<file path="src/rtl/regfile_pkg.sv">
// regfile_pkg: shared constants and types for the register-file write-back path.
//   ADDR_W / DEPTH / ZERO_IDX : default register file geometry (32 regs, XZR at 31)
//   reg_addr_t, reg_onehot_t  : address and one-hot strobe vector types
//   port_idx_t                : write-port index, wide enough for the largest port count
//   psel_w()                  : width of a per-register port index, max(1, clog2(ports))
package regfile_pkg;

    localparam int ADDR_W    = 5;
    localparam int DEPTH     = 1 << ADDR_W;
    localparam int ZERO_IDX  = 31;
    localparam int MAX_PORTS = 4;

    typedef logic [ADDR_W-1:0]             reg_addr_t;
    typedef logic [DEPTH-1:0]              reg_onehot_t;
    typedef logic [$clog2(MAX_PORTS)-1:0]  port_idx_t;

    function automatic int psel_w(input int n_ports);
        return (n_ports <= 2) ? 1 : $clog2(n_ports);
    endfunction

endpackage

</file>
<file path="src/rtl/regfile_write_decoder_decoder_n.sv">
// decoder_n: combinational ADDR_W-to-DEPTH one-hot decoder with enable.
//   en   : when 0 the output is all zeros and addr is ignored (may be X)
//   addr : register address
//   y    : one-hot (en=1) or zero (en=0) strobe vector
module decoder_n #(
    parameter  int ADDR_W = 5,
    localparam int DEPTH  = 1 << ADDR_W
) (
    input  logic              en,
    input  logic [ADDR_W-1:0] addr,
    output logic [DEPTH-1:0]  y
);

    always_comb begin
        y = '0;
        if (en) y[addr] = 1'b1;
    end

endmodule

</file>
<file path="src/rtl/regfile_write_decoder.sv">
// regfile_write_decoder: registered multi-port write-select decoder for write-back.
//   clk, reset  : clock (rising edge), asynchronous active-high reset
//   flush       : loads zeros into the decode stage(s) instead of the inputs
//   wr_en       : per-port write request
//   wr_addr     : per-port address, port p at [p*ADDR_W +: ADDR_W]
//   wr_sel      : one-hot-or-zero write strobe per register
//   wr_src      : winning (lowest-index) port per register, 0 when not selected
//   collide     : >=2 enabled ports on the same writable register this cycle
//   zero_hit    : an enabled port targeted ZERO_IDX while it is masked
//   coll_cnt    : saturating count of collide pulses, cleared only by reset
// Build option: define REGFILE_WR_PIPE_EN to add a second output register
// stage (latency 2); all outputs, including coll_cnt, stay aligned.
module regfile_write_decoder #(
    parameter  int ADDR_W    = regfile_pkg::ADDR_W,
    parameter  int NUM_PORTS = 2,
    parameter  int ZERO_IDX  = regfile_pkg::ZERO_IDX,
    parameter  int MASK_ZERO = 1,
    parameter  int CNT_W     = 8,
    localparam int DEPTH     = 1 << ADDR_W,
    localparam int PSEL_W    = regfile_pkg::psel_w(NUM_PORTS)
) (
    input  logic                      clk,
    input  logic                      reset,
    input  logic                      flush,
    input  logic [NUM_PORTS-1:0]      wr_en,
    input  logic [NUM_PORTS*ADDR_W-1:0] wr_addr,
    output logic [DEPTH-1:0]          wr_sel,
    output logic [DEPTH*PSEL_W-1:0]   wr_src,
    output logic                      collide,
    output logic                      zero_hit,
    output logic [CNT_W-1:0]          coll_cnt
);

    import regfile_pkg::*;

    typedef struct packed {
        logic [DEPTH-1:0]             sel;
        logic [DEPTH-1:0][PSEL_W-1:0] src;
        logic                         collide;
        logic                         zero_hit;
    } stage_t;

    // Per-port candidate strobes
    logic [NUM_PORTS-1:0][DEPTH-1:0] cand;

    for (genvar p = 0; p < NUM_PORTS; p++) begin : g_dec
        decoder_n #(.ADDR_W(ADDR_W)) u_dec (
            .en   (wr_en[p]),
            .addr (wr_addr[p*ADDR_W +: ADDR_W]),
            .y    (cand[p])
        );
    end

    // Priority resolution: scanning ports upward, the first hit on a register
    // wins; any later hit on a writable register is a collision. Hits on a
    // masked ZERO_IDX only raise zero_hit.
    stage_t dec;

    always_comb begin
        logic found;
        logic masked;
        dec = '0;
        for (int r = 0; r < DEPTH; r++) begin
            masked = (MASK_ZERO != 0) && (r == ZERO_IDX);
            found  = 1'b0;
            for (int p = 0; p < NUM_PORTS; p++) begin
                if (cand[p][r]) begin
                    if (masked) begin
                        dec.zero_hit = 1'b1;
                    end else if (found) begin
                        dec.collide = 1'b1;
                    end else begin
                        found       = 1'b1;
                        dec.sel[r]  = 1'b1;
                        dec.src[r]  = PSEL_W'(p);
                    end
                end
            end
        end
    end

    // Stage 1
    stage_t s1_d, s1_q;
    stage_t stage_out_next;  // value the output stage loads at the next edge
    stage_t stage_out;       // current output stage

    always_comb s1_d = flush ? '0 : dec;

    always_ff @(posedge clk or posedge reset) begin
        if (reset) s1_q <= '0;
        else       s1_q <= s1_d;
    end

`ifdef REGFILE_WR_PIPE_EN
    // Stage 2; flush clears it too so nothing in flight survives a flush.
    stage_t s2_d, s2_q;

    always_comb s2_d = flush ? '0 : s1_q;

    always_ff @(posedge clk or posedge reset) begin
        if (reset) s2_q <= '0;
        else       s2_q <= s2_d;
    end

    assign stage_out_next = s2_d;
    assign stage_out      = s2_q;
`else
    assign stage_out_next = s1_d;
    assign stage_out      = s1_q;
`endif

    // Counter advances with the collide bit entering the output stage, so it
    // stays aligned with collide and never counts flushed requests.
    logic [CNT_W-1:0] cnt_d, cnt_q;

    always_comb begin
        cnt_d = cnt_q;
        if (stage_out_next.collide && (cnt_q != {CNT_W{1'b1}}))
            cnt_d = cnt_q + CNT_W'(1);
    end

    always_ff @(posedge clk or posedge reset) begin
        if (reset) cnt_q <= '0;
        else       cnt_q <= cnt_d;
    end

    assign wr_sel   = stage_out.sel;
    assign wr_src   = stage_out.src;
    assign collide  = stage_out.collide;
    assign zero_hit = stage_out.zero_hit;
    assign coll_cnt = cnt_q;

endmodule

</file>
<file path="config.mk">
export PLATFORM = asap7
export DESIGN_NAME = regfile_write_decoder
export DESIGN_NICKNAME = d
export VERILOG_FILES = /design/src/rtl/regfile_pkg.sv /design/src/rtl/regfile_write_decoder_decoder_n.sv /design/src/rtl/regfile_write_decoder.sv
export SDC_FILE = /design/constraint.sdc
export NUM_CORES = 1
export LEC_CHECK = 0
export ABC_AREA = 1
export BUFFER_PORTS_ARGS = -buffer_cell BUFx2_ASAP7_75t_R
export CAP_MARGIN = 20
export CORE_UTILIZATION = 50
export CORNER = BC
export DETAILED_ROUTE_END_ITERATION = 16
export GPL_TIMING_DRIVEN = 0
export PLACE_DENSITY = 0.73
export SETUP_SLACK_MARGIN = 50.0
export SYNTH_ARGS = -nofsm -noshare
export SYNTH_HDL_FRONTEND = slang
export SYNTH_SLANG_ARGS = --single-unit
export TNS_END_PERCENT = 5
</file>
<file path="constraint.sdc">
# times in ps, capacitances in fF
create_clock -name clk -period 305 [get_ports clk]
set_input_delay 45.75 -clock clk [delete_from_list [all_inputs] [get_ports clk]]
set_output_delay 45.75 -clock clk [all_outputs]
set_load 1 [all_outputs]
</file>
<file path="asap7_excerpts/config.mk">
# Excerpt of asap7/config.mk
# The design's config.mk overrides what is set with ?=.
export DONT_USE_CELLS          = *x1p*_ASAP7* *xp*_ASAP7*
export DONT_USE_CELLS          += SDF* ICG*
export IO_PLACER_H             ?= M4
export IO_PLACER_V             ?= M5
export MIN_ROUTING_LAYER       ?= M2
export MIN_CLK_ROUTING_LAYER   ?= M4
export MAX_ROUTING_LAYER       ?= M7
</file>
<file path="asap7_excerpts/tech.lef">
# Excerpt of asap7/lef/asap7_tech_1x_201209.lef
LAYER M1
  TYPE ROUTING ;
  DIRECTION VERTICAL ;
  PITCH 0.036 ;
  WIDTH 0.018 ;
END M1
LAYER M2
  TYPE ROUTING ;
  DIRECTION HORIZONTAL ;
  WIDTH 0.018 ;
  PITCH 0.045 0.036 ;
END M2
LAYER M3
  TYPE ROUTING ;
  DIRECTION VERTICAL ;
  PITCH 0.036 ;
  WIDTH 0.018 ;
END M3
LAYER M4
  TYPE ROUTING ;
  DIRECTION HORIZONTAL ;
  PITCH 0.048 ;
  WIDTH 0.024 ;
END M4
LAYER M5
  TYPE ROUTING ;
  DIRECTION VERTICAL ;
  PITCH 0.048 ;
  WIDTH 0.024 ;
END M5
LAYER M6
  TYPE ROUTING ;
  DIRECTION HORIZONTAL ;
  PITCH 0.064 ;
  WIDTH 0.032 ;
END M6
LAYER M7
  TYPE ROUTING ;
  DIRECTION VERTICAL ;
  PITCH 0.064 ;
  WIDTH 0.032 ;
  TYPE ROUTING ;
  DIRECTION VERTICAL ;
END M7
# Excerpt of asap7/lef/asap7sc7p5t_28_R_1x_220121a.lef
SITE asap7sc7p5t
  CLASS CORE ;
  SIZE 0.054 BY 0.270 ;
END asap7sc7p5t
</file>
<file path="asap7_excerpts/setRC.tcl">
# Excerpt of asap7/setRC.tcl
# Resistance in kohm and capacitance in fF, per um of wire. Final timing uses extracted values instead.
set_layer_rc -layer M2 -resistance 4.62311E-02 -capacitance 1.84542E-01
set_layer_rc -layer M3 -resistance 3.63251E-02 -capacitance 1.53955E-01
set_layer_rc -layer M4 -resistance 2.03083E-02 -capacitance 1.89434E-01
set_layer_rc -layer M5 -resistance 1.93005E-02 -capacitance 1.71593E-01
set_layer_rc -layer M6 -resistance 1.18619E-02 -capacitance 1.76146E-01
set_layer_rc -layer M7 -resistance 1.25311E-02 -capacitance 1.47030E-01
set_wire_rc -signal -resistance 3.23151E-02 -capacitance 1.73323E-01
set_wire_rc -clock -resistance 5.13971E-02 -capacitance 1.44549E-01
</file>
<file path="asap7_excerpts/cells.lib">
/* An excerpt, not the whole library; the values are those that the flow read. It holds, for a
   selection of cell families, the type with the most instances after synthesis of run 1. It also
   covers part of the worst setup path after layout of run 1. Some of that path's arcs have their
   delay table, with only the index points near the path's slews and loads. All files have the units
   and conditions of the first. Other cells, attributes and tables are omitted. */
/* asap7/lib/NLDM/asap7sc7p5t_INVBUF_RVT_FF_nldm_220122.lib.gz */
library (asap7sc7p5t_INVBUF_RVT_FF_nldm_211120) {
  delay_model : table_lookup;
  capacitive_load_unit (1,ff);
  leakage_power_unit : "1pW";
  time_unit : "1ps";
  voltage_unit : "1V";
  nom_temperature : 0;
  nom_voltage : 0.77;
  operating_conditions (PVT_0P77V_0C) {
    process : 1;
    temperature : 0;
    voltage : 0.77;
  }
  lu_table_template (delay_template_7x7_x1) {
    variable_1 : input_net_transition;
    variable_2 : total_output_net_capacitance;
  }
  cell (BUFx3_ASAP7_75t_R) {
    area : 0.08748;
    pin (Y) {
      direction : output;
      function : "A";
      timing () {
        related_pin : "A";
        timing_sense : positive_unate;
        timing_type : combinational;
        cell_rise (delay_template_7x7_x1) {
          index_1 ("10, 20");
          index_2 ("5.76, 11.52");
          values ( \
            "17.6644, 22.9715", \
            "20.3944, 25.6585" \
          );
        }
      }
    }
    pin (A) {
      direction : input;
      capacitance : 0.693513;
    }
  }
  cell (INVx1_ASAP7_75t_R) {
    area : 0.04374;
    leakage_power () {
      value : 32.6162;
    }
    pin (Y) {
      direction : output;
      function : "!A";
    }
    pin (A) {
      direction : input;
      capacitance : 0.683716;
    }
  }
}
/* asap7/lib/NLDM/asap7sc7p5t_SIMPLE_RVT_FF_nldm_211120.lib.gz */
library (asap7sc7p5t_SIMPLE_RVT_FF_nldm_250407) {
  lu_table_template (delay_template_7x7) {
    variable_1 : input_net_transition;
    variable_2 : total_output_net_capacitance;
  }
  cell (AND3x1_ASAP7_75t_R) {
    area : 0.08748;
    pin (Y) {
      direction : output;
      function : "(A * B * C)";
      timing () {
        related_pin : "A";
        timing_sense : positive_unate;
        timing_type : combinational;
        cell_rise (delay_template_7x7) {
          index_1 ("20, 40");
          index_2 ("0.72, 1.44");
          values ( \
            "19.8466, 22.4517", \
            "23.2598, 25.891" \
          );
        }
      }
    }
    pin (A) {
      direction : input;
      capacitance : 0.653322;
    }
    pin (B) {
      direction : input;
      capacitance : 0.612447;
    }
    pin (C) {
      direction : input;
      capacitance : 0.645417;
    }
  }
  cell (NAND2x1_ASAP7_75t_R) {
    area : 0.08748;
    cell_leakage_power : 73.0228;
    leakage_power () {
      value : 73.0228;
    }
    pin (Y) {
      direction : output;
      function : "(!A) + (!B)";
      timing () {
        related_pin : "B";
        timing_sense : negative_unate;
        timing_type : combinational;
        cell_rise (delay_template_7x7) {
          index_1 ("20, 40");
          index_2 ("0.72, 1.44");
          values ( \
            "10.0462, 12.84", \
            "13.3297, 16.99" \
          );
        }
      }
    }
    pin (A) {
      direction : input;
      capacitance : 1.07898;
    }
    pin (B) {
      direction : input;
      capacitance : 1.08055;
    }
  }
  cell (NOR2x1_ASAP7_75t_R) {
    area : 0.08748;
    cell_leakage_power : 45.8729;
    leakage_power () {
      value : 45.8729;
    }
    pin (Y) {
      direction : output;
      function : "(!A * !B)";
      timing () {
        related_pin : "A";
        timing_sense : negative_unate;
        timing_type : combinational;
        cell_rise (delay_template_7x7) {
          index_1 ("10, 20, 40");
          index_2 ("0.72, 1.44, 2.88");
          values ( \
            "8.09743, 10.0696, 13.8263", \
            "9.68593, 12.0373, 16.2116", \
            "11.8207, 14.7139, 19.708" \
          );
        }
      }
    }
    pin (A) {
      direction : input;
      capacitance : 1.08944;
    }
    pin (B) {
      direction : input;
      capacitance : 1.10419;
    }
  }
}
/* asap7/lib/NLDM/asap7sc7p5t_SEQ_RVT_FF_nldm_220123.lib */
library (asap7sc7p5t_SEQ_RVT_FF_nldm_220123) {
  lu_table_template (delay_template_7x7) {
    variable_1 : input_net_transition;
    variable_2 : total_output_net_capacitance;
  }
  cell (DFFASRHQNx1_ASAP7_75t_R) {
    area : 0.37908;
    pin (QN) {
      direction : output;
      function : "IQN";
      timing () {
        related_pin : "CLK";
        timing_sense : non_unate;
        timing_type : rising_edge;
        cell_fall (delay_template_7x7) {
          index_1 ("5, 10, 20");
          index_2 ("2.88, 5.76");
          values ( \
            "46.7566, 56.3899", \
            "48.2945, 57.9249", \
            "51.0991, 60.73" \
          );
        }
      }
    }
    pin (CLK) {
      direction : input;
      capacitance : 0.503152;
    }
    pin (D) {
      direction : input;
      capacitance : 0.623429;
    }
    pin (RESETN) {
      direction : input;
      capacitance : 0.802909;
    }
    pin (SETN) {
      direction : input;
      capacitance : 1.16446;
    }
    ff (IQN,IQNN) {
      clear : "!SETN";
      clocked_on : "CLK";
      next_state : "!D";
      preset : "!RESETN";
    }
  }
}
</file>
# Use of the excerpt's cells after synthesis of run 1
# synth_cells_by_type
lib_cell	n	area_um2
NOR2x1	96	8.398
NAND2x1	81	7.086
INVx1	74	3.237
DFFASRHQNx1	72	27.294
AND3x1	10	0.875
BUFx3	1	0.087
types not in the excerpt (26)	172	22.847
total	506	69.824

# Slew, load and delay along the final worst setup path of run 1
# With extracted wires. A load is pins plus wire; the timer also models wire resistance, so a delay can differ from the table's value at that load.
# layout_path_start
path_type	register -> register
launch_clock_arrival_ps	45.7
# layout_path_arcs
lib_cell	pins	edges	input_wire_delay_ps	input_slew_ps	fanout	load_cap_fF	arc_delay_ps
DFFASRHQNx1	CLK->QN	rise->fall	0.0	15.7	4	4.42	54.9
NOR2x1	A->Y	fall->rise	0.2	35.9	2	2.20	16.7
NAND2x1	B->Y	rise->fall	0.2	21.2	2	2.51	12.9
NOR2x1	B->Y	fall->rise	0.3	17.4	3	3.44	17.0
NAND2x1	B->Y	rise->fall	0.2	25.1	2	2.30	13.0
NOR2x1	B->Y	fall->rise	0.1	17.3	3	2.38	13.9
AND3x1	A->Y	rise->rise	0.3	20.3	1	0.87	20.4
BUFx3	A->Y	rise->rise	0.1	10.1	8	11.09	22.1
INVx2	A->Y	rise->fall	1.1	26.5	7	10.21	20.8
NAND2x1	B->Y	fall->rise	0.5	31.8	1	1.17	14.0
NOR2x1	A->Y	rise->fall	0.1	15.6	1	1.41	11.7
NOR2x1	A->Y	fall->rise	0.2	20.0	1	0.81	10.0
# layout_path_end
arrival_time_ps	276.3
required_time_ps	337.9
path_slack_ps	61.6

==> qor.tcl, run 1 <==
set qor(cp_cell_sequence) {NOR2x1 > NAND2x1 > NOR2x1 > NAND2x1 > NOR2x1 > AND3x1 > BUFx3 > INVx2 > NAND2x1 > NOR2x1 > NOR2x1}
set qor(peak_per_stage_delay_on_the_critical_path_ps) 55
set qor(place_hpwl_um) 1100
set qor(finalSetupViolations) 0
set qor(maxClockFrequency_mhz) 4110
set qor(synth_cell_types) 32
set qor(cts_tree) {built}
set qor(crit_path_frequent_cell) {NOR2x1_ASAP7_75t_R}
set qor(n_antenna_cell) 0
set qor(min_delay_path_depth) 2
set qor(setup.reg_to_reg.worst_slack_ps) 62
set qor(final.period_utilization) 0.798
set qor(die_width_um) 13.8
set qor(synthesis.instances) 506
set qor(synth-seq-cells) 72
set qor(chipHeight_um) 13.8
set qor(first_iter_violations) 64
set qor(fin_skew_ps) 2.70
set qor(drv_cap) 0
set qor(clk_transition_reported_paths_ps) 16
set qor(numClockSinks) 72
set qor(report.final.hold_viol_count) 0
set qor(fin_nets) 679
set qor(dr_wl_m4_um) 123
set qor(cp_data_required_time_ps) 338
set qor(path_depth) 11
set qor(number_of_global_route_vias_before_repair) 4339
set qor(hold_class) {in2reg}
set qor(area.growth.synth_to_final_pct) 19.1
set qor(final_layout_size_suffix_gt1_frac) 0.321
set qor(hold_buffers) 0
set qor(core_region_area_um2) 137
set qor(routedWlPerCell_um) 1.80
set qor(critical_path.reg2reg.endpoint) {coll_cnt[3]}
set qor(warning_count_from_the_yosys_run) 1
set qor(max-clock-path-buffers) 2
set qor(max_slew.worst_pin.slew_ps) 110
set qor(insertion_delay_ps) 46
set qor(total_power_uw) 581
set qor(synth_most_common_cell) {NOR2x1_ASAP7_75t_R}
set qor(routed_via_count_divided_by_cell_count) 6.18
set qor(design.portCount) 89
set qor(crit-reg2reg-launch) {coll_cnt[0]}
set qor(fin_crit_ps) 243
set qor(drc) 0
set qor(synth_cell_area_um2) 69.8
set qor(ctsRootBufferMaster) {BUFx4_ASAP7_75t_R}
set qor(num_vias) 4665
set qor(setup.worst_path.start_class) {flip-flop}
set qor(timing.setup.tns_ps) 0
set qor(m2Wirelength_um) 498
set qor(postSynthAreaPerCell_um2) 0.138
set qor(utilization) 0.608
set qor(synth_largest_area_cell) {DFFASRHQNx1_ASAP7_75t_R}
set qor(crit_path_max_fanout) 8
set qor(final-seq-area_um2) 27.3
set qor(synthArstFlopShare) 1.00
set qor(detailroute.wirelength.m3_um) 697
set qor(route.antenna.remaining_nets) 0
set qor(gp_routability_congestion) 0.570
set qor(timing.setup.critical_path_class) {reg2reg}
set qor(cts_setup_buffers) 0
set qor(tritoncts.num_buffers) 9
set qor(first_pass_grt_wire_length_um) 2180
set qor(timing.reg2reg.worst_path_depth) 11
set qor(post_cts_resize_count) 0
set qor(power.density_mw_per_mm2) 6980
set qor(power_leakage_uw) 0.0429
set qor(crit_path_end_kind) {flip-flop}
set qor(detailedRoute.firstPassIterationCount) 4
set qor(postSynth.topFlopCell) {DFFASRHQNx1_ASAP7_75t_R}
set qor(port-buffer-count) 74
set qor(run_status) {complete, no violations}
set qor(floorplan.initialDensity) 0.511
set qor(rows) 43
set qor(post-place-ws_ps) 45.3
set qor(grt_max_degree) 40
set qor(cts-htree-levels) 3
set qor(globalRoute.totalOverflow) 0
set qor(synth.area.top_cells) {DFFASRHQNx1_ASAP7_75t_R, NOR2x1_ASAP7_75t_R, NAND2x1_ASAP7_75t_R, INVx1_ASAP7_75t_R, OA21x2_ASAP7_75t_R}
set qor(slew_headroom) 0.655
set qor(filler_cell_count) 752
set qor(min_from) {flush}
set qor(layout_setup_ws_ps) 61.6
set qor(drv_slew) 0
set qor(holdPathEnd) {wr_sel[9]}
set qor(grt_setup_unrepaired) {false}
set qor(critical_path.top_delay_family) {simple AND/OR/NAND/NOR gates}
set qor(ir_worst_vdd_v) 0.00332
set qor(area_taken_by_multi_input_logic_gates_um2) 35.1
set qor(worst_ep_arrival_time_ps) 276
set qor(synth_seq_area_share) 0.391
set qor(critical-path-slowest-cell) {DFFASRHQNx1_ASAP7_75t_R}
set qor(worst-path-buf-inv) 2
set qor(die-area_um2) 191
set qor(synth.cells.most_frequent) {NOR2x1_ASAP7_75t_R, NAND2x1_ASAP7_75t_R, INVx1_ASAP7_75t_R}
set qor(grt_usage) 0.0892
set qor(routed_wl_um) 1360
set qor(synth_top_cell_area_share) 0.391
[worst reg2reg max path, stage by stage, from the launching register on]
cell	delay, ps
DFFASRHQNx1_ASAP7_75t_R	55
NOR2x1_ASAP7_75t_R	17
NAND2x1_ASAP7_75t_R	13
NOR2x1_ASAP7_75t_R	17
NAND2x1_ASAP7_75t_R	13
NOR2x1_ASAP7_75t_R	14
AND3x1_ASAP7_75t_R	21
BUFx3_ASAP7_75t_R	22
INVx2_ASAP7_75t_R	22
NAND2x1_ASAP7_75t_R	15
NOR2x1_ASAP7_75t_R	12
NOR2x1_ASAP7_75t_R	10
[routing by layer]
layer  vias up  part of all wire  track usage
M1        1787                 -            -
M5           0             0.029       0.0237
M7           -                 0            0
M2        2530              0.37        0.199
M6           0                 0            0
M3         287              0.51        0.186
M4          61             0.091       0.0254
[layout by cell type, fill, tap and decap left out, drive strengths merged, types with 2 or more instances in the layout]
master     count
AND2           6
AND3          10
AND4           2
AOI21          4
AOI22          6
BUF          115
DFFASRHQN     72
INV           88
NAND2         91
NAND3         27
NOR2         100
NOR3          10
OA21          29
OA211         21
OAI21          7
TIEHI         72
TIELO          2
XOR2           5
[logic make-up after synthesis]
logic type | Yosys count | share of synthesized area
compound gates | 69 | 0.112
xor+xnor | 5 | 0.0115
buf+inv | 112 | 0.105
flops | 72 | 0.391
other cells | 2 | 0.00125
simple gates | 246 | 0.379
[stage by stage]
stage	area [µm²]	instances	hold WS (ps)
final	83.2	755	8.81
after floorplan	73.0	578	39.8
after CTS	83.2	755	7.79
after global routing	83.2	755	6.52
after detailed placement	81.2	739	49.2
after global placement	80.9	738	48.0
[layout make-up]
| class | instances | area share |
|---|---|---|
| Sequential cell | 72 | 0.328 |
| Tie cell | 74 | 0.0389 |
| Tap cell | 86 | 0.0302 |
| Buffer | 25 | 0.0379 |
| Clock inverter | 1 | 0.000877 |
| Clock buffer | 15 | 0.0226 |
| Multi-Input combinational cell | 320 | 0.422 |
| Inverter | 87 | 0.0508 |
| Timing Repair Buffer | 75 | 0.0687 |
[how the worst max path moves through the flow]
stage,from,slack [ps],end
after floorplan,wr_addr[1],76,coll_cnt[0]
after global placement,wr_addr[6],47,coll_cnt[4]
after detailed placement,wr_addr[6],45,coll_cnt[2]
after CTS,coll_cnt[0],63,coll_cnt[3]
after global routing,coll_cnt[0],52,coll_cnt[3]
final,coll_cnt[0],62,coll_cnt[3]
[state kept, by name (all words and copies together) (netlist names)]
| register | cells |
|---|---|
| zero_hit | 1 |
| wr_src | 31 |
| collide | 1 |
| wr_sel | 31 |
| coll_cnt | 8 |
[power by group]
part | internal [µW] | leakage, µW | total (µW) | switching, µW
logic | 31.8 | 0.0341 | 107 | 74.8
registers | 200 | 0.00718 | 203 | 2.76
clock network | 153 | 0.00158 | 271 | 117
Note: power is estimated with default switching activity, not from simulation.
==> run 2: changes to the inputs <==
- clock period: 305 -> 230 ps (I/O delays scaled with it)
==> run 2 against run 1 <==
Clock-buffer cell count shrank 2; register-to-register slack got worse by 27 ps; combinational power increased by 49%; die area is the same; total power rose by 37%; critical path depth stayed put; largest power group unchanged; sequential power increased by 32%.
==> qor.tcl, run 2 (same netlist as run 1, synthesis figures left out) <==
set qor(ctsRootBufferMaster) {BUFx4_ASAP7_75t_R} ;# unchanged
set qor(maxClockFrequency_mhz) 5120 ;# was 4110 MHz
set qor(drv_slew) 0 ;# unchanged
set qor(routedWlPerCell_um) 1.83 ;# was 1.80 µm
set qor(routed_via_count_divided_by_cell_count) 6.17 ;# was 6.18
set qor(report.final.hold_viol_count) 0 ;# unchanged
set qor(grt_setup_unrepaired) {true} ;# was false
set qor(detailedRoute.firstPassIterationCount) 3 ;# was 4
set qor(port-buffer-count) 74 ;# unchanged
set qor(rows) 43 ;# unchanged
set qor(route.antenna.remaining_nets) 0 ;# unchanged
set qor(fin_skew_ps) 2.25 ;# was 2.70 ps
set qor(final_std_cell_area_no_fill_um2) 86.5 ;# was 83.2 µm²
set qor(first_pass_grt_wire_length_um) 2250 ;# was 2180 µm
set qor(crit_path_end_kind) {flip-flop} ;# unchanged
set qor(routed_wl_um) 1400 ;# was 1360 µm
set qor(timing.setup.critical_path_class) {reg2reg} ;# unchanged
set qor(fin_nets) 691 ;# was 679
set qor(num_vias) 4733 ;# was 4665
set qor(chipHeight_um) 13.8 ;# unchanged
set qor(clk_transition_reported_paths_ps) 17 ;# was 16 ps
set qor(final.period_utilization) 0.849 ;# was 0.798
set qor(startpoint) {coll_cnt[0]} ;# unchanged
set qor(hold_class) {in2async} ;# was in2reg
set qor(grt_usage) 0.0927 ;# was 0.0892
set qor(die_width_um) 13.8 ;# unchanged
set qor(drc) 0 ;# unchanged
set qor(drv_cap) 0 ;# unchanged
set qor(cts-htree-levels) 3 ;# unchanged
set qor(finalSetupViolations) 0 ;# unchanged
set qor(max_slew.worst_pin.slew_ps) 111 ;# was 110 ps
set qor(dpl-instance-area_um2) 83.2 ;# was 81.2 µm²
set qor(setup.worst_path.start_class) {flip-flop} ;# unchanged
set qor(worst-path-buf-inv) 2 ;# unchanged
set qor(cp_cell_sequence) {NOR2x1 > NAND2x1 > NOR2x1 > NAND2x1 > NOR2x1 > AND3x1 > BUFx6f > INVx5 > NAND2x2 > NOR2x1 > NOR2x1} ;# was NOR2x1 > NAND2x1 > NOR2x1 > NAND2x1 > NOR2x1 > AND3x1 > BUFx3 > INVx2 > NAND2x1 > NOR2x1 > NOR2x1
set qor(globalRoute.totalOverflow) 0 ;# unchanged
set qor(post_layout_nonfiller_instances) 767 ;# was 755
set qor(core_region_area_um2) 137 ;# unchanged
set qor(worst_ep_arrival_time_ps) 229 ;# was 276 ps
set qor(area.growth.synth_to_final_pct) 23.9 ;# was 19.1%
set qor(insertion_delay_ps) 47 ;# was 46 ps
set qor(utilization) 0.633 ;# was 0.608
set qor(hold-worst-slack_ps) 6.86 ;# was 8.81 ps
set qor(gp_routability_congestion) 0.584 ;# was 0.570
set qor(critical_path.top_delay_family) {simple AND/OR/NAND/NOR gates} ;# unchanged
set qor(die-area_um2) 191 ;# unchanged
set qor(numClockSinks) 72 ;# unchanged
set qor(crit_path_max_fanout) 7 ;# was 8
set qor(peak_per_stage_delay_on_the_critical_path_ps) 46 ;# was 55 ps
set qor(crit_path_frequent_cell) {NOR2x1_ASAP7_75t_R} ;# unchanged
set qor(max-clock-path-buffers) 2 ;# unchanged
set qor(place_hpwl_um) 1120 ;# was 1100 µm
set qor(ir_worst_vdd_v) 0.00414 ;# was 0.00332 V
set qor(design.portCount) 89 ;# unchanged
set qor(cp_data_required_time_ps) 264 ;# was 338 ps
set qor(mostFrequentLayoutCell) {NOR2x1_ASAP7_75t_R} ;# unchanged
set qor(dp.cells) 739 ;# unchanged
set qor(n_antenna_cell) 0 ;# unchanged
set qor(floorplan.initialDensity) 0.511 ;# unchanged
set qor(critical-path-slowest-cell) {DFFASRHQNx1_ASAP7_75t_R} ;# unchanged
set qor(tritoncts.num_buffers) 9 ;# unchanged
set qor(grt_max_degree) 42 ;# was 40
set qor(crit-reg2reg-launch) {coll_cnt[0]} ;# unchanged
set qor(timing.setup.tns_ps) 0 ;# unchanged
set qor(number_of_global_route_vias_before_repair) 4488 ;# was 4339
set qor(fin_crit_ps) 195 ;# was 243 ps
set qor(final_layout_size_suffix_gt1_frac) 0.355 ;# was 0.321
set qor(slew_headroom) 0.654 ;# was 0.655
set qor(power.density_mw_per_mm2) 9180 ;# was 6980 mW/mm²
set qor(run_status) {complete, no violations} ;# unchanged
set qor(cts_tree) {built} ;# unchanged
set qor(first_iter_violations) 77 ;# was 64
set qor(power_leakage_uw) 0.0467 ;# was 0.0429 µW
set qor(layout_common_cells) {NOR2x1_ASAP7_75t_R, BUFx2_ASAP7_75t_R, NAND2x1_ASAP7_75t_R, INVx1_ASAP7_75t_R} ;# unchanged
run 2: changes by cell type in the layout (fill, tap and decap cells not counted), sizes merged:
cell  before  now
INV       88   90
BUF      115  125
run 2: worst paths after layout:
path,slack (ps),cells after the start,endpoint
setup / recovery,35,11,coll_cnt[3]
hold / removal,7,2,wr_src[15]
setup reg to reg,35,11,coll_cnt[3]
hold reg to reg,49,2,coll_cnt[7]
max in group asynchronous,154,3,wr_src[21]
min in group clk,9,3,wr_sel[3]
run 2: through the flow:
step	total power, µW	setup slack (ps)
6_report	794	34.8
2_1_floorplan	407	12.7
3_5_place_dp	429	-11.8
3_3_place_gp	425	-10.8
5_1_grt	820	28.5
4_1_cts	795	36.0
run 2: what timing repair did:
action | CTS | global route
endpoints found under the hold margin | 2 | 0
hold buffers | 1 | 0
pin swaps | 4 | 3
resized for setup | 6 | 0
endpoints found under the setup margin | 7 | 8
setup buffers | 9 | 2
run 2: layout make-up:
| type | count | area, µm² |
|---|---|---|
| sequential | 72 | 27.3 |
| timing repair buffer | 87 | 6.90 |
| tie | 74 | 3.24 |
| inverter | 87 | 4.45 |
| buffer | 25 | 3.62 |
| clock buffer | 13 | 1.74 |
| fill | 722 | 50.2 |
| multi-input combinational | 320 | 36.5 |
| tap | 86 | 2.51 |
| clock inverter | 3 | 0.248 |
run 2: layer usage:
metal	vias up	global-route usage	wire (µm)
M1	1804	-	-
M2	2584	0.209	501
M3	284	0.193	719
M4	61	0.0216	133
M5	0	0.0288	46
M6	0	0	0
M7	-	0	0
run 2: power breakdown:
| group | internal (µW) | leakage, µW | switching (µW) | total, µW |
|---|---|---|---|---|
| Combinational | 50.5 | 0.0379 | 109 | 159 |
| Sequential | 265 | 0.00718 | 2.24 | 268 |
| Clock | 198 | 0.00163 | 169 | 367 |
==> run 3: changes to the inputs <==
- ABC_AREA: 1 -> 0
- PLACE_DENSITY: 0.73 -> 0.75
- clock period: 230 -> 190 ps (I/O delays scaled with it)
==> run 3 against run 2 <==
The flow now finishes with violations (negative setup slack); worst hold slack lost 0.94 ps; final area shrank 13%; utilization grew 6.7 points; first-iteration DRC count grew 140%; sequential power grew 28%; sequential share of layout area grew 4.5 points; highest routed layer unchanged; clock skew grew 1.0 ps; total power grew 16%.
==> qor.tcl, run 3 <==
set qor(run_status) {finished, violations left} ;# was complete, no violations
set qor(violated_checks) {negative setup slack}
set qor(post_layout_nonfiller_instances) 682 ;# was 767
set qor(postSynthAreaPerCell_um2) 0.136 ;# was 0.138 µm²
set qor(setup.worst_path.start_class) {input pin} ;# was flip-flop
set qor(first_iter_violations) 184 ;# was 77
set qor(area.growth.synth_to_final_pct) 35.1 ;# was 23.9%
set qor(crit_path_end_kind) {flip-flop} ;# unchanged
set qor(grt_max_degree) 45 ;# was 42
set qor(hold_class) {in2reg} ;# was in2async
set qor(slew_headroom) 0.679 ;# was 0.654
set qor(worst-path-buf-inv) 4 ;# was 2
set qor(chipHeight_um) 12.6 ;# was 13.8 µm
set qor(min_from) {wr_addr[0]}
set qor(clk_transition_reported_paths_ps) 27 ;# was 17 ps
set qor(worst_ep_arrival_time_ps) 224 ;# was 229 ps
set qor(synth.area.top_cells) {DFFASRHQNx1_ASAP7_75t_R, AND3x1_ASAP7_75t_R, INVx1_ASAP7_75t_R, NAND2x1_ASAP7_75t_R, AND2x2_ASAP7_75t_R} ;# was DFFASRHQNx1_ASAP7_75t_R, NOR2x1_ASAP7_75t_R, NAND2x1_ASAP7_75t_R, INVx1_ASAP7_75t_R, OA21x2_ASAP7_75t_R
set qor(place_hpwl_um) 897 ;# was 1120 µm
set qor(cts_tree) {built} ;# unchanged
set qor(synth_cell_area_um2) 56.0 ;# was 69.8 µm²
set qor(critPathCapture) {coll_cnt[1]} ;# was coll_cnt[3]
set qor(warning_count_from_the_yosys_run) 1 ;# unchanged
set qor(die_width_um) 12.6 ;# was 13.8 µm
set qor(cp_data_required_time_ps) 223 ;# was 264 ps
set qor(fin_nets) 616 ;# was 691
set qor(routedWlPerCell_um) 1.84 ;# was 1.83 µm
set qor(insertion_delay_ps) 47 ;# about the same
set qor(first_pass_grt_wire_length_um) 1990 ;# was 2250 µm
set qor(grt_usage) 0.0963 ;# was 0.0927
set qor(report.final.hold_viol_count) 0 ;# unchanged
set qor(synth.cells.most_frequent) {INVx1_ASAP7_75t_R, DFFASRHQNx1_ASAP7_75t_R, AND3x1_ASAP7_75t_R} ;# was NOR2x1_ASAP7_75t_R, NAND2x1_ASAP7_75t_R, INVx1_ASAP7_75t_R
set qor(postSynth.topFlopCell) {DFFASRHQNx1_ASAP7_75t_R} ;# unchanged
set qor(peak_per_stage_delay_on_the_critical_path_ps) 38 ;# was 46 ps
set qor(floorplan.initialDensity) 0.518 ;# was 0.511
set qor(rows) 38 ;# was 43
set qor(max-clock-path-buffers) 2 ;# unchanged
set qor(max_slew.worst_pin.slew_ps) 103 ;# was 111 ps
set qor(dp.cells) 640 ;# was 739
set qor(crit_path_max_fanout) 9 ;# was 7
set qor(power.density_mw_per_mm2) 12100 ;# was 9180 mW/mm²
set qor(grt_setup_unrepaired) {true} ;# unchanged
set qor(timing.setup.critical_path_class) {in2reg} ;# was reg2reg
set qor(gp_routability_congestion) 0.594 ;# was 0.584
set qor(cp_cell_sequence) {BUFx12f > AND3x4 > BUFx6f > BUFx4f > AO33x2 > OR5x1 > OA21x2 > BUFx6f > AND3x4 > XNOR2x1} ;# was NOR2x1 > NAND2x1 > NOR2x1 > NAND2x1 > NOR2x1 > AND3x1 > BUFx6f > INVx5 > NAND2x2 > NOR2x1 > NOR2x1
set qor(die-area_um2) 158 ;# was 191 µm²
set qor(route.antenna.remaining_nets) 0 ;# unchanged
set qor(synth_largest_area_cell) {DFFASRHQNx1_ASAP7_75t_R} ;# unchanged
set qor(maxClockFrequency_mhz) 5220
set qor(synth_seq_area_share) 0.488 ;# was 0.391
set qor(n_antenna_cell) 0 ;# unchanged
set qor(layout_common_cells) {INVx1_ASAP7_75t_R, DFFASRHQNx1_ASAP7_75t_R, TIEHIx1_ASAP7_75t_R, BUFx3_ASAP7_75t_R, BUFx2_ASAP7_75t_R} ;# was NOR2x1_ASAP7_75t_R, BUFx2_ASAP7_75t_R, NAND2x1_ASAP7_75t_R, INVx1_ASAP7_75t_R
set qor(finalSetupViolations) 3 ;# was 0
set qor(detailedRoute.firstPassIterationCount) 4 ;# was 3
set qor(synth-seq-cells) 72 ;# unchanged
set qor(routed_wl_um) 1250 ;# was 1400 µm
set qor(final.period_utilization) 1.01
set qor(core_region_area_um2) 108 ;# was 137 µm²
set qor(critical_path.reg2reg.endpoint) {coll_cnt[1]} ;# was coll_cnt[3]
set qor(synthArstFlopShare) 1.00 ;# unchanged
set qor(critical-path-slowest-cell) {OR5x1_ASAP7_75t_R} ;# was DFFASRHQNx1_ASAP7_75t_R
set qor(final_layout_size_suffix_gt1_frac) 0.361 ;# was 0.355
set qor(setup.reg_to_reg.worst_slack_ps) 3 ;# was 35 ps
set qor(synth_top_cell_area_share) 0.488 ;# was 0.391
set qor(number_of_global_route_vias_before_repair) 4038 ;# was 4488
set qor(path_depth) 10 ;# was 11
set qor(ctsRootBufferMaster) {BUFx2_ASAP7_75t_R} ;# was BUFx4_ASAP7_75t_R
set qor(synthesis.instances) 410 ;# was 506
set qor(critical_path.top_delay_family) {simple AND/OR/NAND/NOR gates} ;# unchanged
set qor(total_power_uw) 917 ;# was 794 µW
set qor(startpoint) {wr_addr[5]} ;# was coll_cnt[0]
set qor(drc) 0 ;# unchanged
set qor(fin_crit_ps) 192
set qor(layout_setup_ws_ps) -1.57 ;# was 34.8 ps
set qor(routed_via_count_divided_by_cell_count) 6.45 ;# was 6.17
set qor(synth_cell_types) 30 ;# was 32
set qor(port-buffer-count) 81 ;# was 74
set qor(drv_cap) 0 ;# unchanged
set qor(globalRoute.totalOverflow) 0 ;# unchanged
set qor(tritoncts.num_buffers) 9 ;# unchanged
set qor(drv_slew) 0 ;# unchanged
set qor(synth_most_common_cell) {INVx1_ASAP7_75t_R} ;# was NOR2x1_ASAP7_75t_R
set qor(cts-htree-levels) 3 ;# unchanged
set qor(timing.setup.tns_ps) -1.68 ;# was 0 ps
set qor(ir_worst_vdd_v) 0.00522 ;# was 0.00414 V
set qor(fin_skew_ps) 3.27 ;# was 2.25 ps
set qor(design.portCount) 89 ;# unchanged
set qor(numClockSinks) 72 ;# unchanged
set qor(num_vias) 4399 ;# was 4733
set qor(power_leakage_uw) 0.0431 ;# was 0.0467 µW
set qor(mostFrequentLayoutCell) {INVx1_ASAP7_75t_R} ;# was NOR2x1_ASAP7_75t_R
set qor(timing.reg2reg.worst_path_depth) 5 ;# was 11
set qor(crit-reg2reg-launch) {coll_cnt[2]} ;# was coll_cnt[0]
run 3: changes by cell type in the layout (fill, tap and decap cells not counted), sizes merged, moves of 22 or more:
cell	previous run	this run
AND2	6	28
AND3	10	55
BUF	125	148
NAND2	91	40
NAND3	27	0
NOR2	100	8
OA21	29	4
run 3: cell families after synthesis:
logic type | Yosys count | share of synthesized area
XOR/XNOR | 10 | 0.0300
AND/OR/NAND/NOR | 169 | 0.282
flip-flops | 72 | 0.488
other | 2 | 0.00156
AO/OA/AOI/OAI | 43 | 0.0870
buffers and inverters | 114 | 0.112
run 3: metrics by stage:
step | setup slack, ps | utilization | instance area (µm²) | hold WS (ps)
after floorplan | -36.4 | - | 60.6 | 38.9
after global placement | -64.6 | 0.636 | 68.7 | 41.7
after detailed placement | -65.2 | 0.639 | 69.0 | 41.3
after CTS | -0.263 | 0.694 | 75.0 | 2.55
after global routing | -0.0989 | 0.700 | 75.6 | 1.53
final | -1.57 | 0.700 | 75.6 | 5.92
run 3: power breakdown:
group / total, µW / switching, µW / internal [µW]
Combinational: 206 / 118 / 87.6
Sequential: 342 / 3.93 / 338
Clock: 369 / 206 / 164
run 3: worst min-delay path by stage:
stage | to | slack (ps) | cells after the start
CTS | wr_sel[28] | 3 | 3
detailed placement | wr_sel[2] | 41 | 2
finish | wr_sel[28] | 6 | 3
floorplan | wr_sel[1] | 39 | 2
global placement | coll_cnt[4] | 42 | 1
global route | wr_sel[28] | 2 | 3
run 3: routing by layer:
metal / wire, µm / global-route usage / vias up
M1: - / - / 1632
M2: 424 / 0.216 / 2358
M3: 649 / 0.199 / 349
M4: 140 / 0.0296 / 60
M5: 38 / 0.0280 / 0
M6: 0 / 0 / 0
M7: 0 / 0 / -
run 3: cell type report:
cell class	instances	area [µm²]
Sequential cell	72	27.3
Fill cell	546	32.4
Inverter	87	4.08
Timing Repair Buffer	108	10.0
Clock buffer	13	1.31
Tie cell	74	3.24
Tap cell	76	2.22
Clock inverter	3	0.277
Buffer	27	3.53
Multi-Input combinational cell	222	23.7
run 3: repair_timing:
action | 4_1_cts | 5_1_grt
gates cloned | 1 | 0
hold buffers | 4 | 0
resized for setup | 98 | 6
hold endpoints to repair | 14 | 0
setup buffers | 17 | 4
pin swaps | 17 | 12
endpoints found under the setup margin | 59 | 81
run 3: worst register-to-register path, stage delays in order, from the launching register on:
cell                     delay (ps)
DFFASRHQNx1_ASAP7_75t_R          47
OR4x1_ASAP7_75t_R                32
OR3x1_ASAP7_75t_R                29
OR3x2_ASAP7_75t_R                34
AND3x4_ASAP7_75t_R               26
XNOR2x1_ASAP7_75t_R               9
